`src/rtl/memory_stage.sv`:
```
// Pipeline MEM stage: load/store over a req/ack memory port, registers MEM/WB state.
// Latency: 1 cycle MEM->W for non-memory ops and zero-wait accesses, k extra cycles for k ack waits.
// Backpressure: stall_mem holds upstream while an access waits for ack; aborts after TIMEOUT-1 waits.
module memory_stage #(
   parameter int DW      = 22,
   parameter int RW      = 4,
   parameter int TIMEOUT = 8
) (
   input  logic          clk,
   input  logic          rst,
   input  logic          valid_m,
   input  logic [DW-1:0] alu_result_m,
   input  logic [DW-1:0] write_data_m,
   input  logic [RW-1:0] write_reg_m,
   input  logic          reg_write_m,
   input  logic          mem_write_m,
   input  logic          mem_to_reg_m,
   input  logic          pc_src_m,
   input  logic [DW-1:0] mem_rdata,
   input  logic          mem_ack,
   output logic          mem_req,
   output logic          mem_we,
   output logic [DW-1:0] mem_addr,
   output logic [DW-1:0] mem_wdata,
   output logic [DW-1:0] alu_result_memory,
   output logic          stall_mem,
   output logic          valid_w,
   output logic          reg_write_w,
   output logic          mem_to_reg_w,
   output logic          pc_src_w,
   output logic [DW-1:0] alu_result_w,
   output logic [DW-1:0] read_data_w,
   output logic [RW-1:0] write_reg_w,
   output logic          mem_error
);

   // Wait counter is at least 8 bits, wider if TIMEOUT needs it.
   localparam int CW = (($clog2(TIMEOUT) + 1) > 8) ? ($clog2(TIMEOUT) + 1) : 8;
   localparam logic [CW-1:0] C_LAST = CW'(TIMEOUT - 1);

   localparam logic [0:0] S_IDLE = 1'b0;
   localparam logic [0:0] S_BUSY = 1'b1;

   logic [0:0]    r_state;
   logic [CW-1:0] r_cnt;

   logic          w_mem_op;
   logic          w_req;
   logic          w_ack;
   logic          w_abort;
   logic          w_stall;
   logic [DW-1:0] w_rdata_cap;

   // Request, completion, abort and stall decode for the current cycle.
   always_comb begin
      w_mem_op = valid_m & (mem_write_m | mem_to_reg_m);
      // BUSY keeps requesting; upstream is holding the same instruction in MEM.
      w_req    = ~rst & ((r_state == S_BUSY) | w_mem_op);
      w_ack    = w_req & mem_ack;
      // Ack on the last allowed wait cycle still wins over the abort.
      w_abort  = w_req & ~mem_ack & (r_state == S_BUSY) & (r_cnt == C_LAST);
      w_stall  = w_req & ~mem_ack & ~w_abort;
      // Loads return memory data; stores, aborts and non-memory ops record zero.
      w_rdata_cap = (w_ack & mem_to_reg_m & ~mem_write_m) ? mem_rdata : '0;
   end

   assign mem_req           = w_req;
   assign mem_we            = mem_write_m;
   assign mem_addr          = alu_result_m;
   assign mem_wdata         = write_data_m;
   assign alu_result_memory = alu_result_m;
   assign stall_mem         = w_stall;

   // Access FSM: IDLE until a request misses its same-cycle ack, BUSY while waiting.
   always_ff @(posedge clk or posedge rst) begin
      if (rst) begin
         r_state <= S_IDLE;
         r_cnt   <= '0;
      end else begin
         case (r_state)
            S_IDLE: begin
               if (w_stall) begin
                  r_state <= S_BUSY;
                  r_cnt   <= CW'(1);
               end
            end
            S_BUSY: begin
               if (w_stall) begin
                  r_cnt <= r_cnt + CW'(1);
               end else begin
                  r_state <= S_IDLE;
                  r_cnt   <= '0;
               end
            end
            default: begin
               r_state <= S_IDLE;
               r_cnt   <= '0;
            end
         endcase
      end
   end

   // MEM/WB register: bubble while stalled or MEM empty, otherwise capture the instruction.
   always_ff @(posedge clk or posedge rst) begin
      if (rst) begin
         valid_w      <= 1'b0;
         reg_write_w  <= 1'b0;
         mem_to_reg_w <= 1'b0;
         pc_src_w     <= 1'b0;
         alu_result_w <= '0;
         read_data_w  <= '0;
         write_reg_w  <= '0;
      end else if (w_stall | ~valid_m) begin
         valid_w     <= 1'b0;
         reg_write_w <= 1'b0;
         pc_src_w    <= 1'b0;
      end else begin
         valid_w      <= 1'b1;
         reg_write_w  <= reg_write_m;
         mem_to_reg_w <= mem_to_reg_m;
         pc_src_w     <= pc_src_m;
         alu_result_w <= alu_result_m;
         read_data_w  <= w_rdata_cap;
         write_reg_w  <= write_reg_m;
      end
   end

   // Sticky timeout flag; only reset clears it.
   always_ff @(posedge clk or posedge rst) begin
      if (rst) begin
         mem_error <= 1'b0;
      end else if (w_abort) begin
         mem_error <= 1'b1;
      end
   end

endmodule

```
`config.mk`:
```
export PLATFORM = asap7
export DESIGN_NAME = memory_stage
export DESIGN_NICKNAME = d
export VERILOG_FILES = /design/src/rtl/memory_stage.sv
export SDC_FILE = /design/constraint.sdc
export NUM_CORES = 1
export LEC_CHECK = 0
export BUFFER_PORTS_ARGS = -buffer_cell BUFx4_ASAP7_75t_R
export CAP_MARGIN = 30
export CORE_UTILIZATION = 51
export CORNER = BC
export DETAILED_ROUTE_END_ITERATION = 10
export HOLD_SLACK_MARGIN = 8.0
export PLACE_DENSITY_LB_ADDON = 0.2
export SLEW_MARGIN = 30
export SYNTH_ARGS = -nofsm -noshare
export SYNTH_HDL_FRONTEND = slang
export SYNTH_SLANG_ARGS = --single-unit
```
`constraint.sdc`:
```
# times in ps, capacitances in fF
create_clock -name clk -period 630 [get_ports clk]
set_clock_uncertainty 20 [all_clocks]
set_input_delay 94.5 -clock clk [delete_from_list [all_inputs] [get_ports clk]]
set_output_delay 94.5 -clock clk [all_outputs]
set_load 1 [all_outputs]
```
# Word-level counts from Yosys, hierarchy flattened

Cells that the tools add are included.
W data, S select, Z words.

Register bits: 62
Input bits: 78
Output and inout port bits: 122
Logic and storage cells: 39

$add $sub $neg: 1
Equality and inequality tests: 2
Mux-type cells: 8
Bitwise logic cells: 18

Operators by type and width:

| kind                  | number |
|---|---|
| $mux W22              | 1 |
| $mux W8               | 2 |
| $pmux W8 S2           | 1 |
| $and A1 B1 Y1         | 9 |
| $add A8 B1 Y8 const B | 1 |
| $eq A8 B3 Y1 const B  | 1 |
| $not A1 Y1            | 6 |
| $mux W1               | 4 |
| $or A1 B1 Y1          | 3 |
| $ne A2 B2 Y1 const B  | 1 |

# Longest topological paths before layout

Gate-level depths: netlist (run 1).

Word-level depth: 11
Mapped depth: 8
Depth with buffers taken out: 5

# Worst setup path before layout (run 1)

OpenSTA, ideal clock, no wires.

Path kind: input to output
Start point: input rst
End point: output stall_mem
Data arrival time: 170.6 ps
Data required time: 515.5 ps
Setup slack: 344.9 ps
Stages on the path: 4
Buffers on the path: 1
Cells stage by stage: OR2x2 AO21x1 BUFx2 NOR2x1

Cells in the longest elaborated chain, start to end: 7

Ends and longest elaborated chain:

| element                     | RTL line | source |
|---|---|---|
| start: declaration          | 10       | `input logic rst,` |
| $not A1 Y1 (*)              | 58       | `w_req = ~rst & ((r_state == S_BUSY) \| w_mem_op);` |
| $and A1 B1 Y1 (*)           | 58       |  |
| $and A1 B1 Y1 (*)           | 61, 62   |  |
| $and A1 B1 Y1 (2 in series) | 61       | `w_abort = w_req & ~mem_ack & (r_state == S_BUSY) & (r_cnt == C_LAST);` |
| $not A1 Y1                  | 62       | `w_stall = w_req & ~mem_ack & ~w_abort;` |
| $and A1 B1 Y1 (*)           | 62       |  |
| end: declaration            | 26       | `output logic stall_mem,` |

Every way passes the cells marked *; elsewhere a longest branch is shown, timed or not.

# Worst setup path after layout (run 1)

Start point: input valid_m
End point: output stall_mem

Cells in the longest elaborated chain, start to end: 8

Ends and longest elaborated chain:

| element                     | RTL line | source |
|---|---|---|
| start: declaration          | 11       | `input logic valid_m,` |
| $and A1 B1 Y1 (*)           | 56       | `w_mem_op = valid_m & (mem_write_m \| mem_to_reg_m);` |
| $or A1 B1 Y1 (*)            | 58       |  |
| $and A1 B1 Y1 (*)           | 58       |  |
| $and A1 B1 Y1 (*)           | 61, 62   |  |
| $and A1 B1 Y1 (2 in series) | 61       |  |
| $not A1 Y1                  | 62       |  |
| $and A1 B1 Y1 (*)           | 62       |  |

Marked as above.

==> results.md, run 1 <==
- First-pass GRT wire length: roughly 1700 µm
- Filler cell count: around 550
- Non-Filler Instances: 602
- Cts hold-fix bufs: 0
- Synth Warn #: 1
- Final Hold Fails: 0
- Unrepaired setup endpoints after global routing: no
- Synth unique cells: 28
- Worst Path Max Fanout: 51
- Synth top area cells: DFFASRHQNx1, BUFx2, INVx1, AOI21x1, OA211x2
- Final setup TNS: 0 ps
- Drt pass-1 iters: 3
- Slew @ Worst Pin: 171 ps
- Vias: roughly 3.8k
- Cells after Synth: 389
- I/O pin total: 200
- Avg WL per Cell: around 1.8 µm
- Post-Syn Area: around 50 µm²
- # DRC: 0
- Die H: between 10 and 15 µm
- CP Class: input port to output port
- Crit path required time: a little over 500 ps
- Clk slew on worst S/H paths: about 22 ps
- Final net count: about 600
- CP most frequent cell: BUFx4
- Tot GR Track Use: 9.33%
- Synth top area share: 46.6%
- Inserted Diodes: 0
- Die area: ~140 µm²
- Hold slack: roughly 19 ps
- IO buf count: 155
- Cells along the critical path: BUFx4, OAI21x1, AO21x1, NOR2x1, BUFx4
- Placed wire-length estimate: ~820 µm
- Overall Power: 0.310 mW
- Via/cell ratio: about 6.3
- Antenna viol nets, final: 0
- Peak VDD IR: 1680 µV
- DRT iter0 DRCs: ~130
- Period utilisation layout: ~64%
- Row count: 36
- Worst Setup Start Kind: input port
- Num CTS Buffers: 9
- Number of global-route vias before repair: between 3k and 4k
- CP arrival: about 290 ps
- Worst stage delay on the critical path: ~69 ps
- Seq cells post-synth: slightly above 60
- Setup violators final: 0
- Post-layout worst setup margin: around 230 ps
- Cts repair resizes: 0
- CTS Sinks: between 60 and 70
- Rel. slew slack: between 40% and 50%
- Type of the worst min-delay path: flop to flop
- Worst-Skew Late Latency: between 40 and 50 ps
- Grt ovf: 0
- Pin count of the biggest net entering global routing: 63
- Slowest stage cell, crit path: AO21x1
- Placed Area: 64.0 µm²
- Final core utilization: between 60 and 70%
- H-tree levels: 3
- Area grow syn2layout: 31.0%
- Design area: between 60 and 70 µm²
- Placed insts: approximately 600
- Sequential area share after synthesis: between 40% and 50%
- Max-cap violations: 0
- CTS tree: done
- Static Leak: 33.8 nW
- CORE AREA: around 96 µm²
- Yosys top cell by area: DFFASRHQNx1
- Initial Utilization: 52.5%
- Postcts setup bufs: 0
- RePlAce Congestion: between 0.5 and 0.6
- Final min period: 400 ps
- Status: completed
- Max Freq: between 2000 and 2500 MHz
- Clk root buf: BUFx2
- Power Dens Cells: 4690 nW/µm²
- Slew Viols, Final: 0
- CP Capture Type: output port
- Maximum clock path buffer count: 2
- WL final: roughly 1100 µm
- Mean Syn Cell Area: 0.130 µm²
- Share of cells above drive strength 1: around two fifths
- DP Worst Slack: around 200 ps
- Die extent in x: approximately 12 µm
routing by layer:
metal	routed length (µm)	GRT usage [%]
M7	0	0
M3	499	18.2
M2	329	19.5
M5	98	4.79
M6	1	0.319
M4	146	3.57
path summary, 6_finish.rpt:
check / cells after the start / slack (ps) / startpoint / to
worst max-delay path: 5 / 230 / valid_m / stall_mem
worst max register to register: 6 / 257 / r_state / reg_write_w
max in group asynchronous: 4 / 471 / rst / write_reg_w[2]
min in group asynchronous: 2 / 42 / rst / r_cnt[5]
worst min register to register: 1 / 19 / alu_result_w[4] / alu_result_w[4]
worst min-delay path: 1 / 19 / alu_result_w[4] / alu_result_w[4]
synthesized netlist by cell type:
cell type	instances
INVx1	87
BUFx2	83
DFFASRHQNx1	62
AOI21x1	29
AO21x1	27
OA211x2	27
AND5x1	22
OR3x1	8
BUFx3	6
OAI21x1	6
NOR2x1	4
NAND2x1	3
OR2x2	3
AND2x2	2
AND4x1	2
AOI211x1	2
BUFx4f	2
OA21x2	2
OR4x1	2
XNOR2x2	2
AO32x1	1
AOI22x1	1
BUFx12f	1
BUFx6f	1
NAND3x1	1
NOR3x1	1
OR5x1	1
TIEHIx1	1
cells by family (layout without fill, tap and decap cells):
| kind of cell | Yosys count | after routing | share of synthesized area, % |
|---|---|---|---|
| xor gates and xnor gates | 2 | 2 | 0.636 |
| DFF | 62 | 62 | 46.6 |
| buffers and inverters | 180 | 260 | 21.8 |
| AOI/OAI and AO/OA | 95 | 95 | 20.6 |
| other | 1 | 62 | 0.0867 |
| and+or+nand+nor | 49 | 49 | 10.2 |
final cells by class:
class                      instances  area, µm²  area share [%]
clock inverter                     2      0.175           0.265
clock buffer                      13       1.31            1.98
tap                               72       2.10            3.18
inverter                          87       3.82            5.78
multi-input combinational        146       15.9            24.0
sequential                        62       23.5            35.5
timing repair buffer             158       16.6            25.1
tie                               62       2.71            4.10
sequential cells by signal (all words and copies together) (netlist names):
signal,count
mem_to_reg_w,1
write_reg_w,4
mem_error,1
valid_w,1
reg_write_w,1
r_state,1
read_data_w,22
pc_src_w,1
r_cnt,8
alu_result_w,22
cells in the final DEF, fill, tap and decap left out, types with 2 or more instances in the layout:
cell / n
BUFx4: 155
INVx1: 86
DFFASRHQNx1: 62
TIEHIx1: 62
AOI21x1: 29
AO21x1: 27
OA211x2: 27
AND5x1: 22
BUFx2: 10
OR3x1: 8
OAI21x1: 6
NOR2x1: 4
OR2x2: 3
NAND2x1: 3
AND4x1: 2
OA21x2: 2
AOI211x1: 2
XNOR2x2: 2
OR4x1: 2
AND2x2: 2
BUFx8: 2
BUFx16f: 2
where the power goes:
part / switching (mW) / internal [mW]
sequential: 0.0101 / 0.116
clock: 0.0536 / 0.0479
combinational: 0.0353 / 0.0473
worst max-delay path: cells and delay by family:
| family | cells | cell delay [ps] |
|---|---|---|
| compound gates | 2 | 89 |
| buf+inv | 2 | 61 |
| simple gates | 1 | 31 |
(Power assumes the default switching activity.)
==> run 2, diff against run 1 <==
--- a/config.mk
+++ b/config.mk
@@ -7,7 +7,7 @@
 export LEC_CHECK = 0
 export BUFFER_PORTS_ARGS = -buffer_cell BUFx4_ASAP7_75t_R
 export CAP_MARGIN = 30
-export CORE_UTILIZATION = 51
+export CORE_UTILIZATION = 48
 export CORNER = BC
 export DETAILED_ROUTE_END_ITERATION = 10
 export HOLD_SLACK_MARGIN = 8.0
==> constraint.sdc (replaced) <==
# times in ps, capacitances in fF
create_clock -name clk -period 370 [get_ports clk]
set_clock_uncertainty 20 [all_clocks]
set_input_delay 55.5 -clock clk [delete_from_list [all_inputs] [get_ports clk]]
set_output_delay 55.5 -clock clk [all_outputs]
set_load 1 [all_outputs]
==> run 2 against run 1 <==
  * Critical endpoint unchanged
  * Combinational power up 73%
  * Total power up 74%
  * Non-clock buffer count up 9
  * Die area up 5.2%
  * Global-route usage down 0.17 points
  * Cell area up 1.3%
  * First-iteration DRC count down 3.9%
==> results.md, run 2 (synthesis results as in run 1) <==
- Status: completed
- Power Dens Cells: 8060 nW/µm² (+72%)
- CP Class: flop to output port
- Maximum clock path buffer count: 2 (unchanged)
- Setup violators final: 0 (unchanged)
- CP delay by family, top: buffers and inverters
- Die H: 12.3 µm (+2.6%)
- Drt pass-1 iters: 3 (unchanged)
- WL final: 1110 µm (+3.3%)
- Slew @ Worst Pin: 103 ps (-67.9 ps)
- Row count: 37 (+2.8%)
- Die extent in x: 12.3 µm (+2.6%)
- Die area: 150 µm² (+5.2%)
- Most common cell after layout, fill and taps aside: BUFx4
- H-tree levels: 3 (unchanged)
- Antenna viol nets, final: 0 (unchanged)
- Share of cells above drive strength 1: 40.7% (+1.1 points)
- Num CTS Buffers: 9 (unchanged)
- Worst Setup Start Kind: flop
- Via/cell ratio: 6.38 (+0.67%)
- CP Capture Type: output port
- Regs by FF count: alu_result_w: 22 flops, read_data_w: 22 flops, r_cnt: 8 flops
- IO buf count: 155 (unchanged)
- CTS Sinks: 62 (unchanged)
- Number of global-route vias before repair: 3762 (-0.21%)
- RR Startpoint: r_state
- Cts repair resizes: 0 (unchanged)
- DP Worst Slack: 106 ps (-99.0 ps)
- Final setup TNS: 0 ps (unchanged)
- Final core utilization: 65.7% (-3.2 points)
- Post-layout worst setup margin: 56.3 ps (-173 ps)
- Placed wire-length estimate: 845 µm (+2.8%)
- Crit path required time: 295 ps (-221 ps)
- Period utilisation layout: 84.8%
- Inserted Diodes: 0 (unchanged)
- Initial Utilization: 49.5% (-3.0 points)
- FF-to-FF path depth: 6 (unchanged)
- Clk slew on worst S/H paths: 23 ps (about the same)
- Worst-Skew Late Latency: 45 ps (about the same)
- Final Hold Fails: 0 (unchanged)
- WP buf/inv: 3 (+1)
- Filler cell count: 570 (+3.4%)
- CORE AREA: 102 µm² (+6.1%)
- Final min period: between 300 and 400 ps
- Cells along the critical path: INVx1, AND4x1, BUFx3, NOR2x1, BUFx4
- Static Leak: 34.4 nW (+1.8%)
- CP arrival: 238 ps (-48 ps)
- Peak VDD IR: 2500 µV (+49%)
- Hold Path End: pc_src_w
- FF-to-FF End: pc_src_w
- Final net count: 613 (+1.5%)
- Avg WL per Cell: 1.81 µm (+1.2%)
- I/O pin total: 200 (unchanged)
- Max-cap violations: 0 (unchanged)
- Clk root buf: BUFx2
- Tot GR Track Use: 9.15% (-0.17 points)
- # DRC: 0 (unchanged)
- First-pass GRT wire length: 1780 µm (+3.7%)
- Worst Path Max Fanout: 34 (-33%)
- CTS tree: done
- Placed insts: 592 (+1.2%)
- Pin count of the biggest net entering global routing: 63 (unchanged)
- Non-Filler Instances: 614 (+2.0%)
- Hold Path Origin: pc_src_m
- Max Freq: between 3000 and 4000 MHz
- Commonest non-fill, non-tap cells in the layout: BUFx4, INVx1, DFFASRHQNx1, TIEHIx1, AOI21x1
- Unrepaired setup endpoints after global routing: no
- Vias: 3918 (+2.7%)
- Worst stage delay on the critical path: 65 ps (-3 ps)
- Slowest stage cell, crit path: DFFASRHQNx1
- Type of the worst min-delay path: input port to flop
- Worst R2R Setup Slack: 122 ps (-135 ps)
- Area grow syn2layout: 32.7%
- DRT iter0 DRCs: 122 (-3.9%)
- Worst hold path stage count: 3 (+2)
- Slew Viols, Final: 0 (unchanged)
- RePlAce Congestion: 0.527 (-4.1%)
- Grt ovf: 0 (unchanged)
- Rel. slew slack: 67.8% (+21 points)
## run 2: where the power goes
| group | total (mW) | switching [mW] | leakage, nW | internal (mW) |
|---|---|---|---|---|
| Combinational | 0.143 | 0.0611 | 26.3 | 0.0818 |
| Clock | 0.183 | 0.0924 | 1.19 | 0.0902 |
| Sequential | 0.214 | 0.0169 | 6.86 | 0.198 |
| Total | 0.540 | 0.170 | 34.4 | 0.370 |
## run 2: what timing repair did
action                    in CTS  in global routing
hold buffers                   2                  2
hold endpoints to repair       2                  3
setup buffers                  0                  0
## run 2: per-stage QoR
stage / power, mW / cell area [µm²] / hold slack, ps
floorplan: 0.306 / 53.1 / 18.0
CTS: 0.539 / 66.2 / 16.3
global placement: 0.359 / 64.4 / 19.0
detailed placement: 0.360 / 64.4 / 19.2
global route: 0.558 / 67.0 / 14.3
finish: 0.540 / 67.0 / 17.5
## run 2: how the worst max path moves through the flow
stage | from | endpoint | slack [ps] | cells after the start
after floorplan | r_cnt[3] | alu_result_w[0] | 163 | 7
after global placement | r_state | stall_mem | 106 | 5
after detailed placement | r_state | stall_mem | 106 | 5
after CTS | r_state | stall_mem | 53 | 5
after global routing | r_state | stall_mem | 47 | 5
final | r_state | stall_mem | 56 | 5
## run 2: routing by layer
metal	global-route usage, %	vias up	wire length, µm
M5	5.56	2	105
M3	17.1	315	513
M7	0	-	0
M4	3.31	148	117
M2	19.4	2020	373
M1	-	1433	-
M6	0.0423	0	0
## run 2: tightest hold or removal path: stages
cell    delay (ps)
BUFx2           10
BUFx4           17
AND2x2          14
## run 2: area by class of cell
type                            instances  area, µm²  share of cell area [%]
Clock buffer                           14       1.44                    2.16
Clock inverter                          2      0.146                   0.218
Sequential cell                        62       23.5                    35.1
Tie cell                               62       2.71                    4.05
Tap cell                               74       2.16                    3.22
Timing Repair Buffer                  167       17.3                    25.8
Multi-Input combinational cell        146       15.9                    23.7
Inverter                               87       3.82                    5.71
==> run 3, diff against run 2 <==
--- a/config.mk
+++ b/config.mk
@@ -5,6 +5,7 @@
 export SDC_FILE = /design/constraint.sdc
 export NUM_CORES = 1
 export LEC_CHECK = 0
+export ABC_AREA = 1
 export BUFFER_PORTS_ARGS = -buffer_cell BUFx4_ASAP7_75t_R
 export CAP_MARGIN = 30
 export CORE_UTILIZATION = 48
==> constraint.sdc (replaced) <==
# times in ps, capacitances in fF
create_clock -name clk -period 300 [get_ports clk]
set_clock_uncertainty 20 [all_clocks]
set_input_delay 45 -clock clk [delete_from_list [all_inputs] [get_ports clk]]
set_output_delay 45 -clock clk [all_outputs]
set_load 1 [all_outputs]
==> run 3 against run 2 <==
  * Routed wire length decreased by 3.4%
  * Register-to-register slack got worse by 93 ps
  * Synthesized cell count decreased by 3.1%
  * Global-route usage decreased by 0.54 points
  * Sequential power increased by 21%
  * Via count decreased by 2.0%
  * Setup slack got worse by 30 ps
  * Area after synthesis unchanged
  * Critical path depth decreased by 1
  * First-iteration DRC count decreased by 44%
  * Critical endpoint unchanged
  * Largest cell class unchanged
==> results.md, run 3 <==
- Clk root buf: BUFx2
- Synth top area share: 46.6% (unchanged)
- Max Freq: approximately 3700 MHz
- Num CTS Buffers: 9 (unchanged)
- Final Hold Fails: 0 (unchanged)
- FF-to-FF End: write_reg_w[3]
- Static Leak: 39.2 nW (+14%)
- WL final: 1070 µm (-3.4%)
- Tot GR Track Use: 8.61% (-0.54 points)
- Regs by FF count: alu_result_w: 22 flops, read_data_w: 22 flops, r_cnt: 8 flops
- Post-synth top cells: NAND2x1, BUFx2, INVx1
- Post-layout worst setup margin: 26.2 ps (-30.1 ps)
- Area grow syn2layout: 44.3%
- DP Worst Slack: 50.7 ps (-55.0 ps)
- First-pass GRT wire length: 1660 µm (-6.7%)
- WP buf/inv: 1 (-2)
- Most common cell after layout, fill and taps aside: BUFx4
- Type of the worst min-delay path: input port to asynchronous set/reset pin
- Final net count: 694 (+13%)
- CP arrival: 209 ps (-29 ps)
- Cts repair resizes: 0 (unchanged)
- Final min period: approximately 270 ps
- Top-count cell post-synth: NAND2x1
- Seq cells post-synth: 62 (unchanged)
- Setup violators final: 0 (unchanged)
- Worst-Skew Late Latency: 45 ps (about the same)
- CTS Sinks: 62 (unchanged)
- Synth top area cells: DFFASRHQNx1, NAND2x1, BUFx2, OAI21x1, OA21x2
- Drt pass-1 iters: 3 (unchanged)
- H-tree levels: 3 (unchanged)
- Status: completed
- CTS tree: done
- Slew @ Worst Pin: 135 ps (+32.0 ps)
- Synth Warn #: 1 (unchanged)
- RR Startpoint: r_state
- Ys flop type: DFFASRHQNx1
- Worst Setup Start Kind: flop
- Worst R2R Setup Slack: 29 ps (-93 ps)
- Period utilisation layout: just over 90%
- CP Capture Type: output port
- Die extent in x: 12.3 µm (unchanged)
- Slowest stage cell, crit path: DFFASRHQNx1
- Worst stage delay on the critical path: 71 ps (+6 ps)
- CP Class: flop to output port
- Via/cell ratio: 5.53 (-13%)
- Placed wire-length estimate: 767 µm (-9.2%)
- RePlAce Congestion: 0.536 (+1.7%)
- Avg WL per Cell: 1.54 µm (-15%)
- Antenna viol nets, final: 0 (unchanged)
- I/O pin total: 200 (unchanged)
- DRT iter0 DRCs: 68 (-44%)
- Yosys top cell by area: DFFASRHQNx1
- Grt ovf: 0 (unchanged)
- Commonest non-fill, non-tap cells in the layout: BUFx4, BUFx2, NAND2x1
- IO buf count: 155 (unchanged)
- FFs w/ async S/R, synth: 100% (unchanged)
- Overall Power: 0.707 mW (+31%)
- Die area: 150 µm² (unchanged)
- Max-cap violations: 0 (unchanged)
- CP delay by family, top: flip-flops
- Mean Syn Cell Area: 0.134 µm² (+3.2%)
- Maximum clock path buffer count: 2 (unchanged)
- Slew Viols, Final: 0 (unchanged)
- Sequential area share after synthesis: 46.6% (unchanged)
- Die H: 12.3 µm (unchanged)
- Cells along the critical path: AOI21x1, NAND2x2, NOR2x1, BUFx4
- # DRC: 0 (unchanged)
- Worst Path Max Fanout: 11 (-68%)
- Inserted Diodes: 0 (unchanged)
- Rel. slew slack: 57.8% (-10 points)
- Post-Syn Area: 50.5 µm² (unchanged)
- Initial Utilization: 49.5% (unchanged)
- Clk slew on worst S/H paths: 24 ps (about the same)
- Number of global-route vias before repair: 3722 (-1.1%)
- Power Dens Cells: 9710 nW/µm² (+20%)
- Cells after Synth: 377 (-3.1%)
- Unrepaired setup endpoints after global routing: no
- Row count: 37 (unchanged)
- Peak VDD IR: 3640 µV (+46%)
- Crit path required time: 235 ps (-59 ps)
- FF-to-FF path depth: 6 (unchanged)
- Synth unique cells: 25 (-11%)
- Share of cells above drive strength 1: 49.9% (+9.2 points)
- CORE AREA: 102 µm² (unchanged)
- Vias: 3840 (-2.0%)
- Pin count of the biggest net entering global routing: 61 (-3.2%)
- Final setup TNS: 0 ps (unchanged)
## run 3: changes by cell type after synthesis, sizes merged, moves of 7 or more
cell,previous run,this run
OR3,8,1
AO21,27,7
OA211,27,0
OAI21,6,25
OA21,2,28
INV,87,66
AND5,22,0
NAND2,3,77
BUF,93,83
AOI21,29,2
## run 3: repair_timing
action | in CTS | in global routing
hold buffers | 57 | 35
setup buffers | 0 | 0
endpoints found under the hold margin | 79 | 35
## run 3: final cells by class
type / count / area (µm²)
Fill cell: 518 / 29.1
Tap cell: 74 / 2.16
Inverter: 66 / 2.92
Clock inverter: 3 / 0.262
Multi-Input combinational cell: 165 / 16.8
Tie cell: 62 / 2.71
Timing Repair Buffer: 250 / 23.0
Sequential cell: 62 / 23.5
Clock buffer: 13 / 1.53
## run 3: cells by family after synthesis
logic type | synth area share, %
and+or+nand+nor | 18.2
DFF | 46.6
other | 0.0867
AOI/OAI and AO/OA | 13.1
buffers and inverters | 20.1
xor gates and xnor gates | 1.91
## run 3: worst register-to-register path: stages, from the launching register on
cell         delay, ps
DFFASRHQNx1         71
AOI21x1             26
NAND2x2             28
OAI21x1             15
BUFx6f              27
NAND2x1             52
OA21x2              18
## run 3: where the power goes
group	total, mW	internal (mW)	switching (mW)
combinational	0.200	0.121	0.0795
clock	0.247	0.129	0.119
sequential	0.259	0.242	0.0174
total	0.707	0.491	0.216
## run 3: worst max path at each step
| stage | from | slack [ps] | cells past startpoint | to |
|---|---|---|---|---|
| 2_1_floorplan | r_cnt[0] | 95 | 7 | alu_result_w[0] |
| 3_3_place_gp | r_state | 53 | 6 | alu_result_w[8] |
| 3_5_place_dp | r_state | 51 | 6 | write_reg_w[3] |
| 4_1_cts | r_state | 25 | 4 | stall_mem |
| 5_1_grt | r_state | 15 | 4 | stall_mem |
| 6_report | r_state | 26 | 4 | stall_mem |
## run 3: per-layer routing
layer	routed length [µm]	GRT usage [%]	up-vias
M3	530	17.4	263
M6	1	0.254	0
M5	73	3.87	10
M7	0	0	-
M1	-	-	1475
M4	117	3.80	128
M2	349	17.1	1964
## run 3: stage by stage
stage | instances | hold WS, ps | utilization (%) | instance area, µm²
2_1_floorplan | 438 | 26.5 | - | 53.1
3_3_place_gp | 587 | 27.1 | 63.1 | 64.3
3_5_place_dp | 587 | 26.9 | 63.1 | 64.3
4_1_cts | 660 | 8.23 | 68.9 | 70.3
5_1_grt | 695 | 8.03 | 71.4 | 72.8
6_report | 695 | 9.60 | 71.4 | 72.8
